## src/rtl/cpu_ctrl_fsm.sv

```systemverilog
// Multi-cycle control sequencer for the 16-bit core: fetch handshake,
// instruction register, datapath strobes, PC update control, step/halt
// and memory-timeout bus error.
module cpu_ctrl_fsm #(
   parameter int unsigned TIMEOUT = 16,
   parameter int unsigned CNT_W   = 16
) (
   input  logic             clk,
   input  logic             rst,
   input  logic             run,
   input  logic             step_mode,
   input  logic             step,
   output logic             imem_req,
   input  logic             imem_valid,
   input  logic [15:0]      imem_data,
   output logic [15:0]      ir_out,
   output logic             rf_read_en,
   output logic [1:0]       alu_op,
   input  logic             alu_zero,
   output logic             dmem_req,
   output logic             dmem_we,
   input  logic             dmem_ready,
   output logic [1:0]       wb_sel,
   output logic             reg_write_en,
   output logic             pc_write_en,
   output logic             pc_mux,
   output logic [5:0]       offset_val,
   output logic             halted,
   output logic             bus_error,
   output logic             illegal_op,
   output logic [CNT_W-1:0] retired_count,
   output logic [2:0]       state_out
);

   // Wait counter only has to reach TIMEOUT-1 before the limit fires.
   localparam int unsigned WAIT_W = (TIMEOUT > 1) ? $clog2(TIMEOUT) : 1;
   localparam logic [WAIT_W-1:0] WAIT_LAST = WAIT_W'(TIMEOUT - 1);
   localparam logic [CNT_W-1:0]  CNT_MAX   = {CNT_W{1'b1}};

   localparam logic [3:0] OP_ADD  = 4'h0;
   localparam logic [3:0] OP_NAND = 4'h2;
   localparam logic [3:0] OP_LHI  = 4'h3;
   localparam logic [3:0] OP_LW   = 4'h4;
   localparam logic [3:0] OP_SW   = 4'h5;
   localparam logic [3:0] OP_BEQ  = 4'h8;
   localparam logic [3:0] OP_HLT  = 4'hF;

   localparam logic [1:0] ALU_ADD  = 2'b00;
   localparam logic [1:0] ALU_NAND = 2'b01;
   localparam logic [1:0] ALU_SUB  = 2'b10;
   localparam logic [1:0] ALU_IMM  = 2'b11;

   localparam logic [1:0] WB_ALU = 2'b00;
   localparam logic [1:0] WB_MEM = 2'b01;
   localparam logic [1:0] WB_IMM = 2'b10;

   typedef enum logic [2:0] {
      S_IDLE   = 3'd0,
      S_FETCH  = 3'd1,
      S_DECODE = 3'd2,
      S_EXEC   = 3'd3,
      S_MEM    = 3'd4,
      S_WB     = 3'd5,
      S_HALT   = 3'd6
   } state_t;

   state_t              state;
   state_t              retire_nx_c;
   logic [15:0]         ir;
   logic [WAIT_W-1:0]   wait_cnt;
   logic [3:0]          op;
   logic                legal_c;

   assign op        = ir[15:12];
   assign ir_out    = ir;
   assign state_out = state;

   // Opcode legality and where to go after an instruction retires.
   always_comb begin
      legal_c = 1'b0;
      case (op)
         OP_ADD, OP_NAND, OP_LHI, OP_LW, OP_SW, OP_BEQ, OP_HLT: legal_c = 1'b1;
         default:                                               legal_c = 1'b0;
      endcase
      retire_nx_c = (run && !step_mode) ? S_FETCH : S_IDLE;
   end

   // State, instruction register, wait counter, error flag and retire counter.
   always_ff @(posedge clk or posedge rst) begin
      if (rst) begin
         state         <= S_IDLE;
         ir            <= '0;
         wait_cnt      <= '0;
         bus_error     <= 1'b0;
         retired_count <= '0;
      end else begin
         if (pc_write_en && (retired_count != CNT_MAX))
            retired_count <= retired_count + CNT_W'(1);
         case (state)
            S_IDLE: begin
               wait_cnt <= '0;
               if (run && (!step_mode || step))
                  state <= S_FETCH;
            end
            S_FETCH: begin
               if (imem_valid) begin
                  ir       <= imem_data;
                  state    <= S_DECODE;
                  wait_cnt <= '0;
               end else if (wait_cnt == WAIT_LAST) begin
                  bus_error <= 1'b1;
                  state     <= S_HALT;
                  wait_cnt  <= '0;
               end else begin
                  wait_cnt <= wait_cnt + WAIT_W'(1);
               end
            end
            S_DECODE: begin
               if (op == OP_HLT)
                  state <= S_HALT;
               else if (!legal_c)
                  state <= retire_nx_c;
               else
                  state <= S_EXEC;
            end
            S_EXEC: begin
               case (op)
                  OP_ADD, OP_NAND, OP_LHI: state <= S_WB;
                  OP_LW, OP_SW:            state <= S_MEM;
                  OP_BEQ:                  state <= retire_nx_c;
                  default:                 state <= S_IDLE;
               endcase
            end
            S_MEM: begin
               if (dmem_ready) begin
                  wait_cnt <= '0;
                  state    <= (op == OP_LW) ? S_WB : retire_nx_c;
               end else if (wait_cnt == WAIT_LAST) begin
                  bus_error <= 1'b1;
                  state     <= S_HALT;
                  wait_cnt  <= '0;
               end else begin
                  wait_cnt <= wait_cnt + WAIT_W'(1);
               end
            end
            S_WB:    state <= retire_nx_c;
            S_HALT:  state <= S_HALT;
            default: begin
               state    <= S_IDLE;
               wait_cnt <= '0;
            end
         endcase
      end
   end

   // Strobe decode from state and instruction register.
   always_comb begin
      imem_req     = 1'b0;
      rf_read_en   = 1'b0;
      alu_op       = ALU_ADD;
      dmem_req     = 1'b0;
      dmem_we      = 1'b0;
      wb_sel       = WB_ALU;
      reg_write_en = 1'b0;
      pc_write_en  = 1'b0;
      pc_mux       = 1'b0;
      illegal_op   = 1'b0;
      halted       = 1'b0;
      offset_val   = ir[5:0];
      case (state)
         S_FETCH: imem_req = 1'b1;
         S_DECODE: begin
            rf_read_en = 1'b1;
            if (!legal_c) begin
               illegal_op  = 1'b1;
               pc_write_en = 1'b1;
            end
         end
         S_EXEC: begin
            case (op)
               OP_NAND: alu_op = ALU_NAND;
               OP_LHI:  alu_op = ALU_IMM;
               OP_BEQ: begin
                  alu_op      = ALU_SUB;
                  pc_write_en = 1'b1;
                  pc_mux      = alu_zero;
               end
               default: alu_op = ALU_ADD;
            endcase
         end
         S_MEM: begin
            dmem_req = 1'b1;
            dmem_we  = (op == OP_SW);
            if (dmem_ready && (op == OP_SW))
               pc_write_en = 1'b1;
         end
         S_WB: begin
            reg_write_en = 1'b1;
            pc_write_en  = 1'b1;
            case (op)
               OP_LW:   wb_sel = WB_MEM;
               OP_LHI:  wb_sel = WB_IMM;
               default: wb_sel = WB_ALU;
            endcase
         end
         S_HALT:  halted = 1'b1;
         default: halted = 1'b0;
      endcase
   end

endmodule

```

## config.mk

```make
export PLATFORM = asap7
export DESIGN_NAME = cpu_ctrl_fsm
export DESIGN_NICKNAME = d
export VERILOG_FILES = /design/src/rtl/cpu_ctrl_fsm.sv
export SDC_FILE = /design/constraint.sdc
export NUM_CORES = 1
export LEC_CHECK = 0
export CORE_ASPECT_RATIO = 1.4
export CORE_MARGIN = 1
export CORE_UTILIZATION = 40
export CORNER = BC
export CTS_CLUSTER_DIAMETER = 30
export CTS_CLUSTER_SIZE = 16
export DETAILED_ROUTE_END_ITERATION = 10
export DONT_BUFFER_PORTS = 1
export REMOVE_ABC_BUFFERS = 1
export SETUP_SLACK_MARGIN = 30.0
export SYNTH_ARGS = -nofsm -noshare
export SYNTH_HDL_FRONTEND = slang
export SYNTH_SLANG_ARGS = --single-unit
```

## constraint.sdc

```tcl
# times in ps, capacitances in fF
create_clock -name clk -period 335 [get_ports clk]
set_clock_uncertainty 20 [all_clocks]
set_input_delay 67 -clock clk [delete_from_list [all_inputs] [get_ports clk]]
set_output_delay 67 -clock clk [all_outputs]
set_load 10 [all_outputs]
```

## asap7_excerpts/config.mk

```make
# From asap7/config.mk (excerpt)
# A value set with ?= is a default, which the design's own settings replace.
export DONT_USE_CELLS          = *x1p*_ASAP7* *xp*_ASAP7*
export DONT_USE_CELLS          += SDF* ICG*
export PLACE_DENSITY ?= 0.60
export MIN_ROUTING_LAYER       ?= M2
export MIN_CLK_ROUTING_LAYER   ?= M4
export MAX_ROUTING_LAYER       ?= M7
```

## asap7_excerpts/tech.lef

```lef
# From asap7/lef/asap7_tech_1x_201209.lef (excerpt)
LAYER M2
  TYPE ROUTING ;
  DIRECTION HORIZONTAL ;
  WIDTH 0.018 ;
  PITCH 0.045 0.036 ;
END M2
LAYER M3
  TYPE ROUTING ;
  DIRECTION VERTICAL ;
  PITCH 0.036 ;
  WIDTH 0.018 ;
END M3
LAYER M4
  TYPE ROUTING ;
  DIRECTION HORIZONTAL ;
  PITCH 0.048 ;
  WIDTH 0.024 ;
END M4
LAYER M5
  TYPE ROUTING ;
  DIRECTION VERTICAL ;
  PITCH 0.048 ;
  WIDTH 0.024 ;
END M5
LAYER M6
  TYPE ROUTING ;
  DIRECTION HORIZONTAL ;
  PITCH 0.064 ;
  WIDTH 0.032 ;
END M6
LAYER M7
  TYPE ROUTING ;
  DIRECTION VERTICAL ;
  PITCH 0.064 ;
  WIDTH 0.032 ;
  TYPE ROUTING ;
  DIRECTION VERTICAL ;
END M7
# From asap7/lef/asap7sc7p5t_28_R_1x_220121a.lef (excerpt)
SITE asap7sc7p5t
  CLASS CORE ;
  SIZE 0.054 BY 0.270 ;
END asap7sc7p5t
```

## asap7_excerpts/setRC.tcl

```tcl
# From asap7/setRC.tcl (excerpt)
# kohm/um and fF/um, for estimates until the routed wires are extracted.
set_layer_rc -layer M2 -resistance 4.62311E-02 -capacitance 1.84542E-01
set_layer_rc -layer M3 -resistance 3.63251E-02 -capacitance 1.53955E-01
set_layer_rc -layer M4 -resistance 2.03083E-02 -capacitance 1.89434E-01
set_layer_rc -layer M5 -resistance 1.93005E-02 -capacitance 1.71593E-01
set_layer_rc -layer M6 -resistance 1.18619E-02 -capacitance 1.76146E-01
set_layer_rc -layer M7 -resistance 1.25311E-02 -capacitance 1.47030E-01
set_wire_rc -signal -resistance 3.23151E-02 -capacitance 1.73323E-01
set_wire_rc -clock -resistance 5.13971E-02 -capacitance 1.44549E-01
```

## asap7_excerpts/cells.lib

```liberty
/* An excerpt, not the whole library; the values are those that the flow read. Cells: for some kinds
   of gate, the type with the most instances after synthesis of run 1. It also covers part of the
   worst setup path after synthesis of run 1. Some of that path's arcs have their delay table, with
   only the index points near the path's slews and loads. Of an arc's conditions, only those that
   set its delay on the path are kept. The other tables are samples, cut to their first index
   points. Units and nominal conditions, the same in each file, are given once. Everything else is
   left out. */
/* asap7/lib/NLDM/asap7sc7p5t_AO_RVT_FF_nldm_211120.lib.gz */
library (asap7sc7p5t_AO_RVT_FF_nldm_211120) {
  delay_model : table_lookup;
  capacitive_load_unit (1,ff);
  leakage_power_unit : "1pW";
  time_unit : "1ps";
  voltage_unit : "1V";
  nom_temperature : 0;
  nom_voltage : 0.77;
  operating_conditions (PVT_0P77V_0C) {
    process : 1;
    temperature : 0;
    voltage : 0.77;
  }
  lu_table_template (delay_template_7x7_x1) {
    variable_1 : input_net_transition;
    variable_2 : total_output_net_capacitance;
  }
  cell (AO21x1_ASAP7_75t_R) {
    area : 0.08748;
    leakage_power () {
      value : 82.0151;
    }
    pin (Y) {
      direction : output;
      function : "(A1 * A2) + (B)";
    }
    pin (A1) {
      direction : input;
      capacitance : 0.620008;
    }
    pin (A2) {
      direction : input;
      capacitance : 0.634173;
    }
    pin (B) {
      direction : input;
      capacitance : 0.634463;
    }
  }
  cell (AOI211x1_ASAP7_75t_R) {
    area : 0.17496;
    pin (Y) {
      direction : output;
      function : "(!A1 * !B * !C) + (!A2 * !B * !C)";
      timing () {
        related_pin : "C";
        timing_sense : negative_unate;
        timing_type : combinational;
        when : "(!A1 * A2 * !B)";
        cell_rise (delay_template_7x7_x1) {
          index_1 ("10, 20");
          index_2 ("2.88, 5.76, 11.52");
          values ( \
            "18.3598, 29.3184, 51.086", \
            "21.2399, 32.1531, 53.9814" \
          );
        }
      }
    }
    pin (A1) {
      direction : input;
      capacitance : 0.91577;
    }
    pin (A2) {
      direction : input;
      capacitance : 0.997;
    }
    pin (B) {
      direction : input;
      capacitance : 0.975073;
    }
    pin (C) {
      direction : input;
      capacitance : 1.05968;
    }
  }
}
/* asap7/lib/NLDM/asap7sc7p5t_INVBUF_RVT_FF_nldm_220122.lib.gz */
library (asap7sc7p5t_INVBUF_RVT_FF_nldm_211120) {
  lu_table_template (delay_template_7x7_x1) {
    variable_1 : input_net_transition;
    variable_2 : total_output_net_capacitance;
  }
  cell (BUFx6f_ASAP7_75t_R) {
    area : 0.1458;
    pin (Y) {
      direction : output;
      function : "A";
      timing () {
        related_pin : "A";
        timing_sense : positive_unate;
        timing_type : combinational;
        cell_fall (delay_template_7x7_x1) {
          index_1 ("10, 20");
          index_2 ("2.88, 5.76, 11.52");
          values ( \
            "13.3651, 14.9841, 17.745", \
            "16.4406, 18.0847, 20.795" \
          );
        }
      }
    }
    pin (A) {
      direction : input;
      capacitance : 1.33316;
    }
  }
  cell (INVx1_ASAP7_75t_R) {
    area : 0.04374;
    leakage_power () {
      value : 32.6162;
    }
    pin (Y) {
      direction : output;
      function : "!A";
      timing () {
        related_pin : "A";
        timing_sense : negative_unate;
        timing_type : combinational;
        cell_fall (delay_template_7x7_x1) {
          index_1 ("10, 20, 40, 80, 160");
          index_2 ("5.76, 11.52, 23.04");
          values ( \
            "17.9746, 31.2557, 57.8164", \
            "21.2492, 34.4354, 61.0358", \
            "27.2499, 40.9069, 67.4718", \
            "35.6269, 53.035, 80.1167", \
            "45.8437, 69.4384, 104.651" \
          );
        }
      }
    }
    pin (A) {
      direction : input;
      capacitance : 0.683716;
    }
  }
}
/* asap7/lib/NLDM/asap7sc7p5t_OA_RVT_FF_nldm_211120.lib.gz */
library (asap7sc7p5t_OA_RVT_FF_nldm_211120) {
  lu_table_template (delay_template_7x7_x1) {
    variable_1 : input_net_transition;
    variable_2 : total_output_net_capacitance;
  }
  power_lut_template (power_template_7x7_x1) {
    variable_1 : input_transition_time;
    variable_2 : total_output_net_capacitance;
  }
  cell (OA21x2_ASAP7_75t_R) {
    area : 0.10206;
    leakage_power () {
      value : 118.393;
    }
    pin (Y) {
      direction : output;
      function : "(A1 * B) + (A2 * B)";
      timing () {
        related_pin : "A2";
        timing_sense : positive_unate;
        timing_type : combinational;
        cell_fall (delay_template_7x7_x1) {
          index_1 ("20, 40, 80");
          index_2 ("1.44, 2.88");
          values ( \
            "21.2878, 23.7336", \
            "25.9783, 28.526", \
            "32.7493, 35.4234" \
          );
        }
      }
      internal_power () {
        related_pin : "B";
        when : "(!A1 * A2)";
        rise_power (power_template_7x7_x1) {
          index_1 ("5, 10, 20");
          index_2 ("1.44, 2.88");
          values ( \
            "0.2211, 0.231332", \
            "0.215092, 0.224645", \
            "0.210249, 0.217085" \
          );
        }
      }
    }
    pin (A1) {
      direction : input;
      capacitance : 0.618357;
    }
    pin (A2) {
      direction : input;
      capacitance : 0.64849;
    }
    pin (B) {
      direction : input;
      capacitance : 0.636321;
    }
  }
}
/* asap7/lib/NLDM/asap7sc7p5t_SIMPLE_RVT_FF_nldm_211120.lib.gz */
library (asap7sc7p5t_SIMPLE_RVT_FF_nldm_250407) {
  cell (OR3x1_ASAP7_75t_R) {
    area : 0.08748;
    cell_leakage_power : 72.8067;
    leakage_power () {
      value : 72.8067;
    }
    pin (Y) {
      direction : output;
      function : "(A) + (B) + (C)";
    }
    pin (A) {
      direction : input;
      capacitance : 0.653695;
    }
    pin (B) {
      direction : input;
      capacitance : 0.613187;
    }
    pin (C) {
      direction : input;
      capacitance : 0.646268;
    }
  }
}
/* asap7/lib/NLDM/asap7sc7p5t_SEQ_RVT_FF_nldm_220123.lib */
library (asap7sc7p5t_SEQ_RVT_FF_nldm_220123) {
  lu_table_template (delay_template_7x7) {
    variable_1 : input_net_transition;
    variable_2 : total_output_net_capacitance;
  }
  power_lut_template (passive_power_template_7x1) {
    variable_1 : input_transition_time;
  }
  cell (DFFASRHQNx1_ASAP7_75t_R) {
    area : 0.37908;
    leakage_power () {
      value : 190.671;
    }
    pin (QN) {
      direction : output;
      function : "IQN";
      timing () {
        related_pin : "CLK";
        timing_sense : non_unate;
        timing_type : rising_edge;
        cell_rise (delay_template_7x7) {
          index_1 ("5, 10, 20");
          index_2 ("2.88, 5.76");
          values ( \
            "46.3054, 55.9834", \
            "47.8334, 57.5094", \
            "50.5411, 60.2201" \
          );
        }
      }
    }
    pin (CLK) {
      direction : input;
      capacitance : 0.503152;
      internal_power () {
        when : "(!D * !RESETN * !SETN * !QN)";
        rise_power (passive_power_template_7x1) {
          index_1 ("5, 10, 20");
          values ( \
            "0.3345, 0.32966, 0.324972" \
          );
        }
      }
    }
    pin (D) {
      direction : input;
      capacitance : 0.623429;
    }
    pin (RESETN) {
      direction : input;
      capacitance : 0.802909;
    }
    pin (SETN) {
      direction : input;
      capacitance : 1.16446;
    }
    ff (IQN,IQNN) {
      clear : "!SETN";
      clocked_on : "CLK";
      next_state : "!D";
      preset : "!RESETN";
    }
  }
}
```

# Word-level counts from Yosys, hierarchy flattened
# Cells that the tools add are included.
dict set report totals {
  ff_bits 40
  latchBits 0
  mem_bits_rw 0
  mem_bits_ro 0
  mem_count 0
}
dict set report classes {
  add_sub_neg 2
  n_mul 0
  div 0
  magnitude_cmp 0
  eq_ne 17
  shift 0
  n_mux 36
  bitwise 0
  n_reduce_logical 15
}
# op count
set ops {}
lappend ops {{$pmux 3 s7} 1}
lappend ops {{$mux 3} 6}
lappend ops {{$mux 1} 17}
lappend ops {{$add 16x1->16 const B} 1}
lappend ops {{$ne 16x16->1 const B} 1}
lappend ops {{$eq 4x4->1 const B} 3}
lappend ops {{$mux 4} 3}
lappend ops {{$pmux 4 s3} 1}
lappend ops {{$eq 3x3->1 const B} 3}
lappend ops {{$pmux 3 s3} 1}
lappend ops {{$eq 4x2->1 const B} 2}
lappend ops {{$eq 4x3->1 const B} 2}
lappend ops {{$reduce_or 7->1} 1}
lappend ops {{$eq 3x2->1 const B} 2}
lappend ops {{$mux 2} 3}
lappend ops {{$ne 2x2->1 const B} 3}
lappend ops {{$pmux 2 s3} 1}
lappend ops {{$add 4x1->4 const B} 1}
lappend ops {{$logic_and 1x1->1} 4}
lappend ops {{$logic_not 4->1} 1}
lappend ops {{$pmux 1 s4} 1}
lappend ops {{$pmux 2 s2} 1}
lappend ops {{$reduce_or 4->1} 1}
lappend ops {{$eq 3x1->1 const B} 1}
lappend ops {{9 further kinds} 9}

# Longest topological paths before layout
# Gate-level depths: netlist of run 1.
dict set report logic_depth {
  word_depth 6
  depth_mapped 9
}

# Least setup slack after synthesis of run 1
# Ideal clock, no wire load.
dict set report synth_timing {
  kind {flip-flop to output port}
  startpoint {register ir[15] (netlist: ir_out[15])}
  endpoint {output port pc_write_en}
  arrival_time_ps 250.6
  slack_ps -2.6
  path_stages_with_launch 8
  n_path_buf 2
  cell_sequence {DFFASRHQNx1 INVx1 OA21x2 OA211x2 BUFx6f AOI211x1 BUFx6f INVx1}
}
dict set report synth_via {
  elab_chain_cells 5
  word_cells_on_any_way 14
}
# item line
set synth_lines {}
lappend synth_lines {{from (decl)} 69} ;# logic [15:0] ir;
lappend synth_lines {{from (signal assigned)} 107} ;# ir <= imem_data;
lappend synth_lines {{$eq 4x4->1 (tied with other cells)} 81} ;# case (op)
lappend synth_lines {{$reduce_or 7->1} 81}
lappend synth_lines {{$mux 1} 81}
lappend synth_lines {{$mux 1} 174} ;# if (!legal_c) begin
lappend synth_lines {{$pmux 1 s4 *} 170} ;# case (state)
lappend synth_lines {{to (decl)} 25} ;# output logic pc_write_en,
# Mark *: on every way between the ends. The rest lies on a longest branch, timed or not.

# Final worst setup path of run 1
# Ends and elaborated chain as after synthesis.

# The excerpt's cells in the synthesized netlist of run 1
# lib_cell count total_area_um2
set synth_cells_by_type {}
lappend synth_cells_by_type {INVx1 41 1.793}
lappend synth_cells_by_type {DFFASRHQNx1 40 15.163}
lappend synth_cells_by_type {OA21x2 27 2.756}
lappend synth_cells_by_type {AO21x1 26 2.274}
lappend synth_cells_by_type {OR3x1 13 1.137}
lappend synth_cells_by_type {BUFx6f 4 0.583}
lappend synth_cells_by_type {AOI211x1 1 0.175}
lappend synth_cells_by_type {{other types (25)} 102 10.760}
lappend synth_cells_by_type {total 254 34.642}

# Worst setup path after synthesis of run 1, arc by arc
# Ideal clock, no wire load.
dict set report synth_launch {
  kind {flip-flop to output port}
  launch_clock_arrival_ps 0.0
}
# lib_cell arc edges in_slew_ps load_cap_fF cell_delay_ps
set synth_arcs {}
lappend synth_arcs {DFFASRHQNx1 {CLK to QN} {rise to rise} 0.0 5.22 52.6}
lappend synth_arcs {INVx1 {A to Y} {rise to fall} 40.8 11.90 42.0}
lappend synth_arcs {OA21x2 {A2 to Y} {fall to fall} 62.8 1.65 30.2}
lappend synth_arcs {OA211x2 {A2 to Y} {fall to fall} 10.4 1.33 23.5}
lappend synth_arcs {BUFx6f {A to Y} {fall to fall} 11.0 11.06 17.8}
lappend synth_arcs {AOI211x1 {C to Y} {fall to rise} 12.8 6.23 31.9}
lappend synth_arcs {BUFx6f {A to Y} {rise to rise} 59.5 7.95 23.9}
lappend synth_arcs {INVx1 {A to Y} {rise to fall} 12.8 10.00 28.6}
dict set report synth_path_end {
  arrival_time_ps 250.6
  required_ps 248.0
  slack_ps -2.6
}

==> results of run 1 <==
## stage by stage
step                TNS [ps]  total power [mW]
global route               0              1.18
CTS                        0              1.15
finish                     0              1.14
floorplan              -44.8             0.889
global placement           0             0.976
detailed placement         0             0.977
## registers in the layout (all words and copies together) (netlist names)
register and cells:
ir_out 16, retired_count 16, wait_cnt 4, state_out 3, bus_error 1
## timing repair
item	4_1_cts	5_1_grt
pin swaps	6	2
setup endpoints to repair	2	1
hold buffers	0	0
cloned	0	0
gates resized for setup	9	0
setup buffers	14	0
hold endpoints to repair	0	0
## worst min path at each step
stage	slack, ps	cells past startpoint	startpoint	end
6_report	4	1	imem_data[14]	ir_out[14]
5_1_grt	2	1	imem_data[14]	ir_out[14]
4_1_cts	4	1	imem_data[11]	ir_out[11]
3_5_place_dp	20	1	wait_cnt[3]	wait_cnt[3]
3_3_place_gp	19	1	wait_cnt[3]	wait_cnt[3]
2_1_floorplan	17	1	wait_cnt[3]	wait_cnt[3]
## power by group through the flow
stage | registers [mW] | clock network, mW | logic (mW)
final | 0.267 | 0.103 | 0.773
after CTS | 0.267 | 0.107 | 0.775
after global routing | 0.270 | 0.111 | 0.795
after global placement | 0.291 | 0 | 0.685
after floorplan | 0.296 | 0 | 0.593
after detailed placement | 0.292 | 0 | 0.686
## synth_stat cells, types with 2 or more instances
cell type	instances	area [µm²]
INVx1	41	1.79
AND3x1	9	0.787
XNOR2x2	9	1.44
AND2x4	2	0.292
OR2x2	4	0.350
BUFx6f	4	0.583
NAND2x1	8	0.700
NOR3x1	2	0.321
OR3x1	13	1.14
NOR2x1	6	0.525
OR4x1	10	1.02
BUFx2	13	0.948
XNOR2x1	4	0.700
DFFASRHQNx1	40	15.2
INVx2	3	0.175
AO21x1	26	2.27
AND2x2	10	0.875
AND4x1	5	0.510
AOI21x1	2	0.233
OR5x1	3	0.350
OAI21x1	3	0.350
OA21x2	27	2.76
## area by class of cell
cell class	instances	area [µm²]	share of cell area, %
Clock buffer	5	0.510	1.25
Clock inverter	3	0.219	0.536
Inverter	44	1.98	4.86
Multi-Input combinational cell	150	15.9	39.0
Sequential cell	40	15.2	37.2
Tap cell	80	2.33	5.72
Tie cell	40	1.75	4.29
Timing Repair Buffer	29	2.95	7.22
## routing by layer
layer / vias up / wire length, µm
M5: 0 / 44
M4: 52 / 74
M6: 0 / 0
M7: - / 0
M1: 905 / -
M3: 159 / 349
M2: 1293 / 250
## cell families (layout without fill, tap and decap cells)
logic type                count (synthesis)  after routing  synth area share (%)
buffers and inverters                    63             81                  10.7
AOI/OAI and AO/OA                        63             63                  18.2
other                                     1             40                 0.126
DFF                                      40             40                  43.8
and+or+nand+nor                          74             74                  21.0
xor gates and xnor gates                 13             13                  6.19
## layout by cell type, fill, tap and decap left out, types with 7 or more instances in the layout
cell type and instances:
OR3x1 13, AND3x1 9, OR4x1 10, AND2x2 8, TIEHIx1 40, OA21x2 27
NAND2x1 8, BUFx3 22, XNOR2x2 9, BUFx6f 7, DFFASRHQNx1 40, AO21x1 26
INVx1 41
==> metrics, run 1 <==
endpoint kind of the worst setup timing path output port; Antenna diodes 0; Buf+Inv Stages, Crit Path 3; highest-delay cell along the critical path DFFASRHQNx1; CTS tree done; critical register-to-register path endpoint retired_count[3]; non-filler instance count after layout between 300 and 400; overall overflow remaining after global route 0; flop-to-flop setup slack 57 ps; via count about 2400; Min Clock Period, post-route between 300 and 400 ps; number of setup violations in the final report 0; count of standard-cell rows 40; share of the clock period used by the worst path approximately 91%; Syn-to-layout area delta 17.8%; wire length per cell 1.84 µm; clock-pin slew on the worst setup and hold paths 20 ps; GR M2 Demand/Resource 13.8%; Most common cell on crit path BUFx6f; number of CTS-inserted buffers 5; H-Tree Level Count 2; count of buffers inserted at the top-level ports 0; CTS Root Buffer Type BUFx4; Sw Ratio between 50% and 60%; Post-layout nets 334; unrepaired setup endpoints after global routing yes; first drt pass iteration count 3; Post-Route Utilization 48.3%; last element of the critical path pc_write_en; Tightest Pin Transition ~140 ps; Worst VDD drop 5.12 mV; distinct cell type count of the synthesized netlist 32; Int Pwr ~540 µW; vias per std cell slightly above 6; Critical Path RT 248 ps; number of filler cells placed in the layout 458; Fmax achieved ~3300 MHz; power per unit of standard cell area 28000 nW/µm²; number of cells on the critical path 7; Cells after DPL ~370; critical path, cell by cell BUFx6f > NAND2x1 > OR2x2 > OA211x2 > AOI211x1 > INVx1 > BUFx6f; Critical Path Source ir_out[15]; core outline area 84.6 µm²; Sinks on Clock Net 40; post-synthesis sequential area ratio 43.8%; Post-route DRC 0; data arrival time of the critical path 218 ps; share of final-layout standard cells stronger than drive strength 1 30.9%; r2r startpoint retired_count[0]; relative contribution of sequential cells to total power 23.3%; half-perimeter wire length of the detailed placement result roughly 530 µm; hold crit path type in -> reg; Top delay family on crit path flip-flops; initial standard-cell utilization of the core 41.0%; final worst setup slack roughly 30 ps; vias in the first global route 2324; Lkg Pwr 20.6 nW; number of max-slew violations in the final report 0; Async SR Flop Fraction 100%; M3 track demand over resource in global routing between 10% and 20%; most used flip-flop cell after synthesis DFFASRHQNx1; mean instance size in the synthesized netlist 0.136 µm²; CP peak stage delay 53 ps; CP Max Fanout 4; die width between 9 and 10 µm; worst setup timing slack at the placement stage ~57 ps; #FFs+latches synth 40; final design instance area without fill 40.8 µm²; reported max-cap violation count 0; synthesized instance count 254; R2R depth 6; Longest Clk Path Bufs 2; switching power 603 µW; Final Hold Slack 3.94 ps; antenna-violating nets left 0; final hold violation count 0; startpoint type of the worst setup path register; max_slew headroom 57.8%; final wirelength 718 µm; fraction of power consumed by combinational cells between 60% and 70%; cell area after synthesis 34.6 µm²; area enclosed by the die boundary 128 µm²; part of the power in the clock network 9.0%; I/O pin count 79; total routing usage reported by global routing 6.91%; M4 Use GR 2.90%; clock latency of the later-clocked register in the worst-skew pair 43 ps; outcome completed; detailed router's first-iteration violation count between 80 and 90; GPL Wtd Cong 0.522; Setup Crit Path Kind reg -> out; Die Span Y between 10 and 15 µm; busiest metal layer after global routing M3; Post-DP Area 38.3 µm²; synthesis warning total 1; wire length of the first global-routing pass 1.13 mm; maximum number of pins on one net before global-route repair 41
Power figures use the tool's default switching activity.
==> inputs of run 2 (changes only) <==
--- a/config.mk
+++ b/config.mk
@@ -9,6 +9,7 @@
 export CORE_MARGIN = 1
 export CORE_UTILIZATION = 40
 export CORNER = BC
+export CTS_BUF_LIST = BUFx8_ASAP7_75t_R
 export CTS_CLUSTER_DIAMETER = 30
 export CTS_CLUSTER_SIZE = 16
 export DETAILED_ROUTE_END_ITERATION = 10
==> constraint.sdc (replaced) <==
# times in ps, capacitances in fF
create_clock -name clk -period 280 [get_ports clk]
set_clock_uncertainty 20 [all_clocks]
set_input_delay 56 -clock clk [delete_from_list [all_inputs] [get_ports clk]]
set_output_delay 56 -clock clk [all_outputs]
set_load 10 [all_outputs]
==> run 2 against run 1 <==
  * Cell count is 6.4% higher
  * Power is 29% higher
  * Sequential share of layout area is 3.1 points lower
  * Clock power is 61% higher
  * Flip-flop and latch count stayed put
  * Critical endpoint unchanged
  * Largest power group unchanged
==> metrics, run 2 (synthesized netlist as in run 1, its figures left out) <==
unrepaired setup endpoints after global routing yes; via count 2550 (+5.9%); final design instance area without fill 44.5 µm² (+9.1%); I/O pin count 79 (unchanged); Post-DP Area 39.2 µm² (+2.6%); Final Hold Slack 1.14 ps (-2.80 ps); GPL Wtd Cong 0.524 (+0.38%); Worst VDD drop 7.46 mV (+46%); CTS Root Buffer Type BUFx8; Buf+Inv Stages, Crit Path 2 (-1); overall overflow remaining after global route 0 (unchanged); CP Max Fanout 3 (-1); CP peak stage delay 46 ps (-8 ps); vias in the first global route 2385 (+2.6%); first drt pass iteration count 4 (+1); half-perimeter wire length of the detailed placement result 544 µm (+2.7%); data arrival time of the critical path 203 ps (-14 ps); share of final-layout standard cells stronger than drive strength 1 38.4% (+7.5 points); wire length on M3 357 µm (+2.3%); Top delay family on crit path simple AND/OR/NAND/NOR gates; clock-pin slew on the worst setup and hold paths 13 ps (-7 ps); reported max-cap violation count 0 (unchanged); H-Tree Level Count 2 (unchanged); wire length of the first global-routing pass 1.17 mm (+4.0%); share of the clock period used by the worst path between 90 and 100%; core outline area 84.6 µm² (unchanged); r2r startpoint state_out[0]; R2R depth 7 (+1); area taken by multi-input logic gates 16.9 µm² (+6.0%); top library cells by usage in the layout, fill and taps aside INVx1 (40), DFFASRHQNx1 (40), TIEHIx1 (40), BUFx3 (32), OA21x2 (27); critical register-to-register path endpoint retired_count[3]; last element of the critical path pc_write_en; final wirelength 746 µm (+3.9%); Lkg Pwr 24.2 nW (+18%); highest-delay cell along the critical path DFFASRHQNx1; Critical Path Source ir_out[15]; power per unit of standard cell area 33200 nW/µm² (+18%); number of max-slew violations in the final report 0 (unchanged); CTS tree done; Syn-to-layout area delta 28.5%; endpoint kind of the worst setup timing path output port; outcome completed; critical path, cell by cell OR4x1 > AND4x1 > OA211x2 > AOI211x1 > INVx1 > BUFx6f; Post-layout nets 359 (+7.5%); final hold violation count 0 (unchanged); Sinks on Clock Net 40 (unchanged); die width 9.87 µm (unchanged); Die Span Y 13.0 µm (unchanged); flop-to-flop setup slack 26 ps (-31 ps); number of setup violations in the final report 0 (unchanged); M4 layer wire length in the routed design 83 µm (+12%); Antenna diodes 0 (unchanged); area enclosed by the die boundary 128 µm² (unchanged); initial standard-cell utilization of the core 41.0% (unchanged); number of CTS-inserted buffers 5 (unchanged); detailed router's first-iteration violation count 62 (-23%); Fmax achieved 3580 MHz; vias per std cell 6.13 (-0.51%); Longest Clk Path Bufs 2 (unchanged); wl on M2 255 µm (+2.0%); maximum number of pins on one net before global-route repair 41 (unchanged); count of buffers inserted at the top-level ports 0 (unchanged); number of cells on the critical path 6 (-1); Setup Crit Path Kind reg -> out; register area 15.2 µm² (unchanged); Post-route DRC 0 (unchanged); count of standard-cell rows 40 (unchanged); clock latency of the later-clocked register in the worst-skew pair 37 ps (-7 ps); Tightest Pin Transition 135 ps (+0.105 ps); max_slew headroom 57.8% (about the same); Critical Path RT 204 ps (-44 ps); antenna-violating nets left 0 (unchanged); total routing usage reported by global routing 7.21% (+0.30 points); number of filler cells placed in the layout 469 (+2.4%); hold crit path type in -> reg; wire length per cell 1.79 µm (-2.3%); startpoint type of the worst setup path register; Min Clock Period, post-route 279 ps
run 2: cell types whose count changed in the layout (fill, tap and decap cells not counted), moves of 4 or more:
cell    delta
BUFx3     +10
BUFx4      -5
BUFx2     +10
AND3x1     -4
AND3x4     +4
BUFx8      +5
run 2: what timing repair did:
item	CTS	global route
endpoints found under the setup margin	13	15
pin swaps	10	8
hold buffers	0	9
hold endpoints to repair	0	9
setup buffers	11	8
gates cloned	1	0
resized for setup	30	5
run 2: how the worst min path moves through the flow:
stage             startpoint          end  depth (start not counted)
4_1_cts         imem_data[6]    ir_out[6]                          1
3_5_place_dp     wait_cnt[3]  wait_cnt[3]                          1
2_1_floorplan    wait_cnt[3]  wait_cnt[3]                          1
5_1_grt        imem_data[14]   ir_out[14]                          1
3_3_place_gp     wait_cnt[3]  wait_cnt[3]                          1
6_report        imem_data[4]    ir_out[4]                          1
run 2: area by class of cell:
class                      count  share of cell area [%]
inverter                      44                    4.49
tie                           40                    3.93
sequential                    40                    34.1
timing repair buffer          54                    12.0
multi-input combinational    150                    37.9
clock inverter                 3                   0.491
clock buffer                   5                    1.96
tap                           80                    5.24
run 2: routing by layer:
metal	vias to the layer above	share of wire (%)	GRT usage (%)
M7	-	0	0
M6	0	0	0
M5	0	6.6	3.26
M4	59	11	3.50
M3	150	48	14.5
M2	1387	34	14.3
M1	954	-	-
run 2: per-stage QoR:
| step | setup WS, ps | total power, mW | instances | TNS (ps) | util (%) |
|---|---|---|---|---|---|
| 6_report | 0.977 | 1.48 | 416 | 0 | 52.7 |
| 5_1_grt | -5.42 | 1.51 | 416 | -5.42 | 52.7 |
| 4_1_cts | -0.331 | 1.45 | 399 | -0.331 | 50.6 |
| 3_5_place_dp | 26.6 | 1.20 | 379 | 0 | 46.4 |
| 3_3_place_gp | 27.7 | 1.20 | 379 | 0 | 46.4 |
| 2_1_floorplan | -88.8 | 1.06 | 274 | -1162 | - |
run 2: power breakdown:
group	total (mW)	switching, mW	internal [mW]
clock	0.166	0.0801	0.0861
combinational	0.991	0.631	0.361
sequential	0.319	0.0371	0.282
==> inputs of run 3 (changes only) <==
--- a/config.mk
+++ b/config.mk
@@ -5,6 +5,7 @@
 export SDC_FILE = /design/constraint.sdc
 export NUM_CORES = 1
 export LEC_CHECK = 0
+export ABC_AREA = 1
 export CORE_ASPECT_RATIO = 1.4
 export CORE_MARGIN = 1
 export CORE_UTILIZATION = 40
@@ -15,7 +16,6 @@
 export DETAILED_ROUTE_END_ITERATION = 10
 export DONT_BUFFER_PORTS = 1
 export REMOVE_ABC_BUFFERS = 1
-export SETUP_SLACK_MARGIN = 30.0
 export SYNTH_ARGS = -nofsm -noshare
 export SYNTH_HDL_FRONTEND = slang
 export SYNTH_SLANG_ARGS = --single-unit
==> constraint.sdc (replaced) <==
# times in ps, capacitances in fF
create_clock -name clk -period 320 [get_ports clk]
set_clock_uncertainty 20 [all_clocks]
set_input_delay 64 -clock clk [delete_from_list [all_inputs] [get_ports clk]]
set_output_delay 64 -clock clk [all_outputs]
set_load 10 [all_outputs]
==> run 3 against run 2 <==
  * Count of clock-buffer cells in the layout rose by 1
  * Sequential power shrank 55%
  * Critical path depth stayed put
  * Utilization is 6.7 points lower
  * Critical path type unchanged
  * Die area is 15% higher
==> metrics, run 3 <==
outcome completed; Hold Crit Depth 1 (unchanged); vias in the first global route 2474 (+3.7%); most used flip-flop cell after synthesis DFFASRHQNx1; leading cell type in the layout, fill and taps excluded NOR2x1; number of filler cells placed in the layout 552 (+18%); synthesized instance count 302 (+19%); final wirelength 743 µm (-0.40%); R2R depth 8 (+1); core outline area 98.4 µm² (+16%); Post-route DRC 0 (unchanged); area enclosed by the die boundary 147 µm² (+15%); most common library cells after synthesis NOR2x1 (42), DFFASRHQNx1 (40), INVx1 (36); synthesis warning total 1 (unchanged); Longest Clk Path Bufs 2 (unchanged); Int Pwr 233 µW (-68%); final design instance area without fill 45.2 µm² (+1.5%); buffers inserted during post-CTS setup optimization 0 (-11); hold crit path type in -> reg; detailed router's first-iteration violation count 52 (-16%); Synth top area share 37.2% (-6.6 points); max_slew headroom 59.8% (+2.0 points); Antenna diodes 0 (unchanged); power per unit of standard cell area 7070 nW/µm² (-79%); final hold violation count 0 (unchanged); total routing usage reported by global routing 6.43% (-0.78 points); endpoint kind of the worst setup timing path output port; cts repair resizes 0 (-100%); GPL Wtd Cong 0.547 (+4.6%); Die Span Y 14.0 µm (+7.2%); Lkg Pwr 25.5 nW (+5.4%); hold-fix buffers at CTS 0 (unchanged); unrepaired setup endpoints after global routing no; wire length per cell 1.73 µm (-3.4%); die width 10.5 µm (+6.8%); cell taking the most area after synthesis DFFASRHQNx1; distinct cell type count of the synthesized netlist 35 (+9.4%); part of the power in the clock network 47.5% (+36 points); share of final-layout standard cells stronger than drive strength 1 24.8% (-14 points); cell with the most instances after synthesis NOR2x1; Min Clock Period, post-route 309 ps; via count 2482 (-2.7%); CP Max Fanout 7 (+4); biggest area contributors in the synthesized netlist DFFASRHQNx1 (37%), OAI21x1 (9.7%), NOR2x1 (9.0%), NAND2x1 (4.9%), AO21x1 (4.7%); number of setup violations in the final report 0 (unchanged); Total Negative Setup Slacks 0 ps (unchanged); Post-Route Utilization 45.9% (-6.7 points); maximum number of pins on one net before global-route repair 41 (unchanged); fraction of power consumed by combinational cells 7.6% (-60 points); #FFs+latches synth 40 (unchanged); switching power 86.5 µW (-88%); Setup Crit Path Kind reg -> out; top library cells by usage in the layout, fill and taps aside NOR2x1 (42), DFFASRHQNx1 (40), TIEHIx1 (40), INVx1 (38), OAI21x1 (34); cell area after synthesis 40.8 µm² (+18%); antenna-violating nets left 0 (unchanged); CTS tree done; reported max-cap violation count 0 (unchanged); startpoint type of the worst setup path register; count of standard-cell rows 43 (+7.5%); clock-pin slew on the worst setup and hold paths 12 ps (about the same); I/O pin count 79 (unchanged); relative contribution of sequential cells to total power 45.0% (+23 points); Post-layout nets 366 (+1.9%); post-synthesis sequential area ratio 37.2% (-6.6 points); Fmax achieved 3230 MHz; Worst VDD drop 3.33 mV (-55%); Critical Path RT 236 ps (+32 ps); count of buffers inserted at the top-level ports 0 (unchanged); clock latency of the later-clocked register in the worst-skew pair 36 ps (about the same); Sinks on Clock Net 40 (unchanged); vias per std cell 5.79 (-5.6%); number of max-slew violations in the final report 0 (unchanged); initial standard-cell utilization of the core 41.5% (+0.49 points); mean instance size in the synthesized netlist 0.135 µm² (-0.92%); half-perimeter wire length of the detailed placement result 572 µm (+5.1%); data arrival time of the critical path 225 ps (+22 ps); Async SR Flop Fraction 100% (unchanged); number of CTS-inserted buffers 5 (unchanged); H-Tree Level Count 2 (unchanged); share of the clock period used by the worst path 96.7%; Tightest Pin Transition 129 ps (-6.42 ps); overall overflow remaining after global route 0 (unchanged); Sw Ratio 27.1% (-24 points); overall power consumption 320 µW (-78%); Syn-to-layout area delta 10.8%; first drt pass iteration count 2 (-2); Post-DP Area 44.1 µm² (+12%); CTS Root Buffer Type BUFx8; wire length of the first global-routing pass 1.20 mm (+2.7%)
## run 3: cell types whose count changed after synthesis, moves of 5 or more
cell	change
NAND2x2	+10
OR3x1	-13
OR4x1	-9
NAND2x1	+15
NOR2x2	+6
INVx2	+12
INVx1	-5
OA21x2	-21
XNOR2x2	-8
OAI21x1	+31
AND4x1	-5
NOR2x1	+36
XOR2x2	+12
## run 3: cell type report
class | instances | area, µm² | area share (%)
clock inverter | 2 | 0.0875 | 0.193
multi-input combinational | 189 | 20.8 | 46.0
inverter | 55 | 2.87 | 6.35
tap | 86 | 2.51 | 5.55
sequential | 40 | 15.2 | 33.5
clock buffer | 6 | 1.05 | 2.32
tie | 40 | 1.75 | 3.87
timing repair buffer | 11 | 0.962 | 2.13
## run 3: final timing paths
path,startpoint,endpoint,slack [ps]
max reg2reg,state_out[2],retired_count[9],43
max,state_out[2],pc_write_en,11
max in group asynchronous,rst,retired_count[14],234
min in group asynchronous,rst,ir_out[9],24
min reg2reg,retired_count[15],retired_count[15],22
min,imem_data[14],ir_out[14],8
## run 3: power by group through the flow
stage	logic (mW)	clock network (mW)	registers (mW)
floorplan	0.0219	0	0.147
global placement	0.0240	0	0.147
detailed placement	0.0241	0	0.147
CTS	0.0243	0.155	0.144
global route	0.0257	0.161	0.144
finish	0.0242	0.152	0.144
## run 3: layer usage
metal / GRT usage, % / share of wire [%] / wire length, µm
M2: 11.3 / 31 / 228
M3: 14.3 / 53 / 395
M4: 2.57 / 9.2 / 68
M5: 3.01 / 6.9 / 51
M6: 0 / 0 / 0
M7: 0 / 0 / 0
## run 3: worst max-delay path, stage by stage, from the launching register on
cell,delay (ps)
DFFASRHQNx1,73
INVx8,18
NOR2x1,18
NAND2x2,13
OAI21x1,17
NOR2x2,13
NAND2x2,28
## run 3: kinds of logic after synthesis
family	count (synthesis)	synth area share [%]
buf+inv	72	11.7
flops	40	37.2
xor+xnor	13	5.11
other cells	1	0.107
simple gates	109	28.4
compound gates	67	17.5
## run 3: through the flow
stage	worst slack (ps)	hold WS, ps	std cells
2_1_floorplan	10.9	19.6	324
3_3_place_gp	47.1	21.7	421
3_5_place_dp	44.4	22.3	421
4_1_cts	10.7	6.90	429
5_1_grt	0.195	6.25	429
6_report	10.7	7.82	429
